## config.mk

```make
export PLATFORM = asap7
export DESIGN_NAME = uart_rx_deserializer_flat
export DESIGN_NICKNAME = d
export VERILOG_FILES = /design/src/rtl/uart_rx_deserializer_if.sv /design/src/rtl/uart_rx_deserializer.sv /design/src/flat_wrapper.sv
export SDC_FILE = /design/constraint.sdc
export NUM_CORES = 1
export LEC_CHECK = 0
export BUFFER_PORTS_ARGS = -buffer_cell BUFx2_ASAP7_75t_R
export CAP_MARGIN = 30
export CORE_MARGIN = 1
export CORE_UTILIZATION = 35
export CORNER = TC
export DETAILED_ROUTE_END_ITERATION = 12
export GPL_TIMING_DRIVEN = 1
export PLACE_DENSITY_LB_ADDON = 0.3
export SYNTH_ARGS = -nofsm -noshare
export SYNTH_HDL_FRONTEND = slang
export SYNTH_SLANG_ARGS = --single-unit
```

## constraint.sdc

```tcl
# times in ps, capacitances in fF
create_clock -name clk -period 350 [get_ports clk]
set_clock_uncertainty 5 [all_clocks]
set_input_delay 17.5 -clock clk [delete_from_list [all_inputs] [get_ports clk]]
set_output_delay 17.5 -clock clk [all_outputs]
set_load 3 [all_outputs]
```

## src/rtl/uart_rx_deserializer_if.sv

```systemverilog
// UART RX deserializer bus: voted-bit strobes and frame start in,
// assembled word, result pulses and frame-phase levels out.
//   master : sampler/controller side (drives bits, reads results)
//   slave  : deserializer side
interface uart_rx_deserializer_if #(
    parameter int DATA_WIDTH = 8
);
    logic                  sampled_data;
    logic                  bit_valid;
    logic                  frame_start;
    logic [DATA_WIDTH-1:0] data_out;
    logic                  data_valid;
    logic                  parity_error;
    logic                  stop_error;
    logic                  data_transmitted_finished_flag;
    logic                  busy;

    modport master (
        output sampled_data,
        output bit_valid,
        output frame_start,
        input  data_out,
        input  data_valid,
        input  parity_error,
        input  stop_error,
        input  data_transmitted_finished_flag,
        input  busy
    );

    modport slave (
        input  sampled_data,
        input  bit_valid,
        input  frame_start,
        output data_out,
        output data_valid,
        output parity_error,
        output stop_error,
        output data_transmitted_finished_flag,
        output busy
    );
endinterface

```

## src/rtl/uart_rx_deserializer.sv

```systemverilog
// UART RX deserializer: assembles LSB-first data bits, checks parity/stop.
// Ports: clk, rst (async high), bus (slave) carrying strobes and results.
module uart_rx_deserializer #(
    parameter int DATA_WIDTH = 8,
    parameter bit PARITY_EN  = 1'b1,
    parameter bit PARITY_ODD = 1'b0
) (
    input logic                  clk,
    input logic                  rst,
    uart_rx_deserializer_if.slave bus
);
    localparam int CW = $clog2(DATA_WIDTH + 1);

    typedef enum logic [1:0] {
        IDLE,
        DATA,
        PARITY,
        STOP
    } state_t;

    state_t                state_q, state_d;
    logic [CW-1:0]         cnt_q, cnt_d;
    logic [DATA_WIDTH-1:0] sh_q, sh_d;
    logic [DATA_WIDTH-1:0] dout_q, dout_d;
    logic                  pbad_q, pbad_d;
    logic                  dv_q, dv_d;
    logic                  pe_q, pe_d;
    logic                  se_q, se_d;

    always_ff @(posedge clk or posedge rst) begin
        if (rst) begin
            state_q <= IDLE;
            cnt_q   <= '0;
            sh_q    <= '0;
            dout_q  <= '0;
            pbad_q  <= 1'b0;
            dv_q    <= 1'b0;
            pe_q    <= 1'b0;
            se_q    <= 1'b0;
        end else begin
            state_q <= state_d;
            cnt_q   <= cnt_d;
            sh_q    <= sh_d;
            dout_q  <= dout_d;
            pbad_q  <= pbad_d;
            dv_q    <= dv_d;
            pe_q    <= pe_d;
            se_q    <= se_d;
        end
    end

    always_comb begin
        state_d = state_q;
        cnt_d   = cnt_q;
        sh_d    = sh_q;
        dout_d  = dout_q;
        pbad_d  = pbad_q;
        dv_d    = 1'b0;
        pe_d    = 1'b0;
        se_d    = 1'b0;
        unique case (state_q)
            IDLE: begin
                // frame_start has priority; a coincident strobe is dropped
                if (bus.frame_start) begin
                    state_d = DATA;
                    cnt_d   = '0;
                    sh_d    = '0;
                    pbad_d  = 1'b0;
                end
            end
            DATA: begin
                if (bus.bit_valid) begin
                    // shift right, new bit at MSB: first bit ends at [0]
                    sh_d = (sh_q >> 1)
                         | (DATA_WIDTH'(bus.sampled_data) << (DATA_WIDTH - 1));
                    cnt_d = cnt_q + CW'(1);
                    if (cnt_q == CW'(DATA_WIDTH - 1))
                        state_d = PARITY_EN ? PARITY : STOP;
                end
            end
            PARITY: begin
                if (bus.bit_valid) begin
                    // bad when bit differs from XOR(data) ^ PARITY_ODD
                    pbad_d  = bus.sampled_data ^ (^sh_q) ^ PARITY_ODD;
                    state_d = STOP;
                end
            end
            STOP: begin
                if (bus.bit_valid) begin
                    state_d = IDLE;
                    pe_d    = pbad_q;
                    se_d    = ~bus.sampled_data;
                    if (!pbad_q && bus.sampled_data) begin
                        dv_d   = 1'b1;
                        dout_d = sh_q;
                    end
                end
            end
            default: state_d = IDLE;
        endcase
    end

    assign bus.data_out     = dout_q;
    assign bus.data_valid   = dv_q;
    assign bus.parity_error = pe_q;
    assign bus.stop_error   = se_q;
    assign bus.busy         = (state_q != IDLE);
    assign bus.data_transmitted_finished_flag =
        (state_q == PARITY) || (state_q == STOP);
endmodule

```

## src/flat_wrapper.sv

```systemverilog
// flat-port wrapper written by rule: the top's interface ports become plain ports
module uart_rx_deserializer_flat 
#(
    parameter int DATA_WIDTH = 8,
    parameter bit PARITY_EN  = 1'b1,
    parameter bit PARITY_ODD = 1'b0
)
  (clk, rst, bus_sampled_data, bus_bit_valid, bus_frame_start, bus_data_out, bus_data_valid, bus_parity_error, bus_stop_error, bus_data_transmitted_finished_flag, bus_busy);
  uart_rx_deserializer_if #(.DATA_WIDTH(DATA_WIDTH)) bus_i ();
  input logic clk;
  input logic rst;
  input wire logic [$bits(bus_i.sampled_data)-1:0] bus_sampled_data;
  input wire logic [$bits(bus_i.bit_valid)-1:0] bus_bit_valid;
  input wire logic [$bits(bus_i.frame_start)-1:0] bus_frame_start;
  output wire logic [$bits(bus_i.data_out)-1:0] bus_data_out;
  output wire logic [$bits(bus_i.data_valid)-1:0] bus_data_valid;
  output wire logic [$bits(bus_i.parity_error)-1:0] bus_parity_error;
  output wire logic [$bits(bus_i.stop_error)-1:0] bus_stop_error;
  output wire logic [$bits(bus_i.data_transmitted_finished_flag)-1:0] bus_data_transmitted_finished_flag;
  output wire logic [$bits(bus_i.busy)-1:0] bus_busy;
  assign bus_i.sampled_data = bus_sampled_data;
  assign bus_i.bit_valid = bus_bit_valid;
  assign bus_i.frame_start = bus_frame_start;
  assign bus_data_out = bus_i.data_out;
  assign bus_data_valid = bus_i.data_valid;
  assign bus_parity_error = bus_i.parity_error;
  assign bus_stop_error = bus_i.stop_error;
  assign bus_data_transmitted_finished_flag = bus_i.data_transmitted_finished_flag;
  assign bus_busy = bus_i.busy;
  uart_rx_deserializer #(.DATA_WIDTH(DATA_WIDTH), .PARITY_EN(PARITY_EN), .PARITY_ODD(PARITY_ODD)) u_core (.clk(clk), .rst(rst), .bus(bus_i));
endmodule
```

==> out/qor.csv <==
metric,value,unit
irDropWorstVdd,3.07,mV
die_area,86.9,um2
period_needed,284,ps
grt_pass1_vias,1069,
gp_congestion,0.511,
vias,1115,
fin_hold_ws,5.93,ps
synthTopCellsByCount,"26 x DFFASRHQNx1, 17 x INVx1, 14 x NAND2x1, 9 x OA21x2",
viasPerCell,5.21,
maxCapViolations,0,
critPathLaunchType,flop,
drive_gt1_share,29.6,%
synthSimpleGateAreaFrac,14.9,%
dpl.hpwl,201,um
start_util,36.7,%
cts_buffers,3,
hold_violations,0,
final-setup-viol-count,0,
synth_comb_area_leader,compound AO/OA/AOI/OAI gates,
setup_slack,65.9,ps
fin_cells,214,
rsz0062_at_grt,false,
cts_max_level,1,
drc_errors,0,
synth_compound_area_share,15.7,%
nNetsFinal,168,
fp.dieW,9.32,um
synth_fa_ha_area_share,0,%
timing.setup.tns,0,ps
path_clk_slew,43,ps
maxSlewViolCount,0,
end_kind,flop,
cts_root_buffer,BUFx2,
diodes,0,
ys_seq_elements,26,
rows,26,
drt-total-wl,281,um
power_density,17700,nW/um2
cts.sinks,26,
synthToLayoutAreaGrowth,19.7,%
final_antenna_net_count,0,
portBuffers,17,
cp-startpoint,u_core.state_q[0],
yosysMostFrequentCell,DFFASRHQNx1,
synth.avg_cell_area,0.161,um2
overflow,0,
grt_max_degree,27,
core_area,51.2,um2
synth-xor-area-share,7.07,%
synth_cells,117,
ys_warn_count,1,
crit_type,flop to flop,
wl_per_cell,1.31,um
cp.required,380,ps
insertion_delay,50,ps
leakage,13.8,nW
syn_area,18.8,um2
die_h,9.32,um
pin_count,18,
ys.flop_type,DFFASRHQNx1,
post-place-ws,72.5,ps
max_slew_margin,31.0,%
hold_path.startpoint,bus_sampled_data,
fin_crit_sh,81.2,%
critPathMaxFanout,17,
ys_types,23,
synth_area_leaders,"DFFASRHQNx1 52%, NAND2x1 6.5%, OAI22x1 5.4%",
ctsResizeCount,0,
crit_arrival,314,ps
ys_seq_area_share,52.5,%
clockBufferDepth,2,
min_path_type,input pin to flop,
dp.cells,206,
outcome,completed,
async_flop_share,100,%
clock.fmax,3.52,GHz
worst_pin_slew,221,ps
synth_top_area_share,52.5,%
drtIter0Drc,29,
grtUsageTotal,4.29,%
grt_pass1_wl,481,um
r2r-start,u_core.state_q[0],
synth_area_leader_cell,DFFASRHQNx1,
drtPass1Iterations,2,
cts_tree,built,
==> registers in the layout (all words and copies together), names as in the netlist <==
register	count
u_core.sh_q	8
u_core.cnt_q	4
u_core.bus.data_valid	1
u_core.pbad_q	1
u_core.bus.data_out	8
u_core.state_q	2
u_core.bus.parity_error	1
u_core.bus.stop_error	1
==> worst paths after layout <==
check                                     endpoint  slack (ps)  depth (start not counted)
max in group asynchronous           u_core.sh_q[0]         291                          2
hold reg to reg            u_core.bus.parity_error          56                          1
setup reg to reg            u_core.bus.data_out[3]          66                          4
hold / removal               u_core.bus.stop_error           6                          4
setup / recovery            u_core.bus.data_out[3]          66                          4
min in group asynchronous        u_core.state_q[1]          12                          2
==> power by group <==
group	internal (mW)	total (mW)	switching [mW]
clock network	0.0185	0.0440	0.0255
registers	0.127	0.166	0.0388
logic	0.0964	0.187	0.0909
==> timing repair <==
action                    4_1_cts  5_1_grt
setup buffers                   0        0
hold endpoints to repair        6        0
hold buffers                    4        0
==> per-stage QoR <==
stage                     area (um2)  total power [mW]  utilization, %
after CTS                       22.5             0.400            43.9
after detailed placement        21.8             0.357            42.6
after global placement          21.8             0.355            42.6
after floorplan                 19.9             0.334               -
after global routing            22.5             0.413            43.9
final                           22.5             0.397            43.9
==> layout make-up <==
cell class / count / area, um2
tie cells: 26 / 1.14
multi-input cells: 65 / 7.07
flip-flops and latches: 26 / 9.86
inverters: 19 / 0.889
well taps: 52 / 1.52
fillers: 264 / 28.7
repair buffers: 22 / 1.62
clock buffers: 4 / 0.394
==> layout by cell type, fill, tap and decap left out <==
cell,instances
OR3x1,4
AND4x1,1
NOR2x1,5
INVx3,2
BUFx3,1
BUFx2,24
AO221x2,1
XNOR2x1,3
AND2x2,2
INVx1,17
OAI21x1,2
AO21x1,7
BUFx8,1
OA21x2,9
XNOR2x2,5
DFFASRHQNx1,26
AND2x4,1
TIEHIx1,26
AND3x1,1
OR2x2,2
OR4x1,1
NAND2x1,14
OAI22x1,7
==> cell families after synthesis <==
| kind of cell | count (synthesis) |
|---|---|
| other cells | 1 |
| flops | 26 |
| xor+xnor | 8 |
| compound gates | 26 |
| buf+inv | 25 |
| simple gates | 31 |
==> routing by layer <==
metal | share of wire (%) | vias up | wire length, um | global-route usage [%]
M7 | 0 | - | 0 | 0
M6 | 0 | 0 | 0 | 0
M5 | 3.6 | 0 | 10 | 1.66
M4 | 6.8 | 13 | 19 | 1.50
M3 | 50 | 45 | 140 | 8.40
M2 | 40 | 629 | 111 | 9.47
M1 | - | 428 | - | -
==> critical path, stage by stage, from the launching register on <==
cell	delay (ps)
DFFASRHQNx1	90
INVx3	18
AND2x4	22
AND4x1	88
OA21x2	43
No activity file was read; power rests on OpenSTA's default activity.
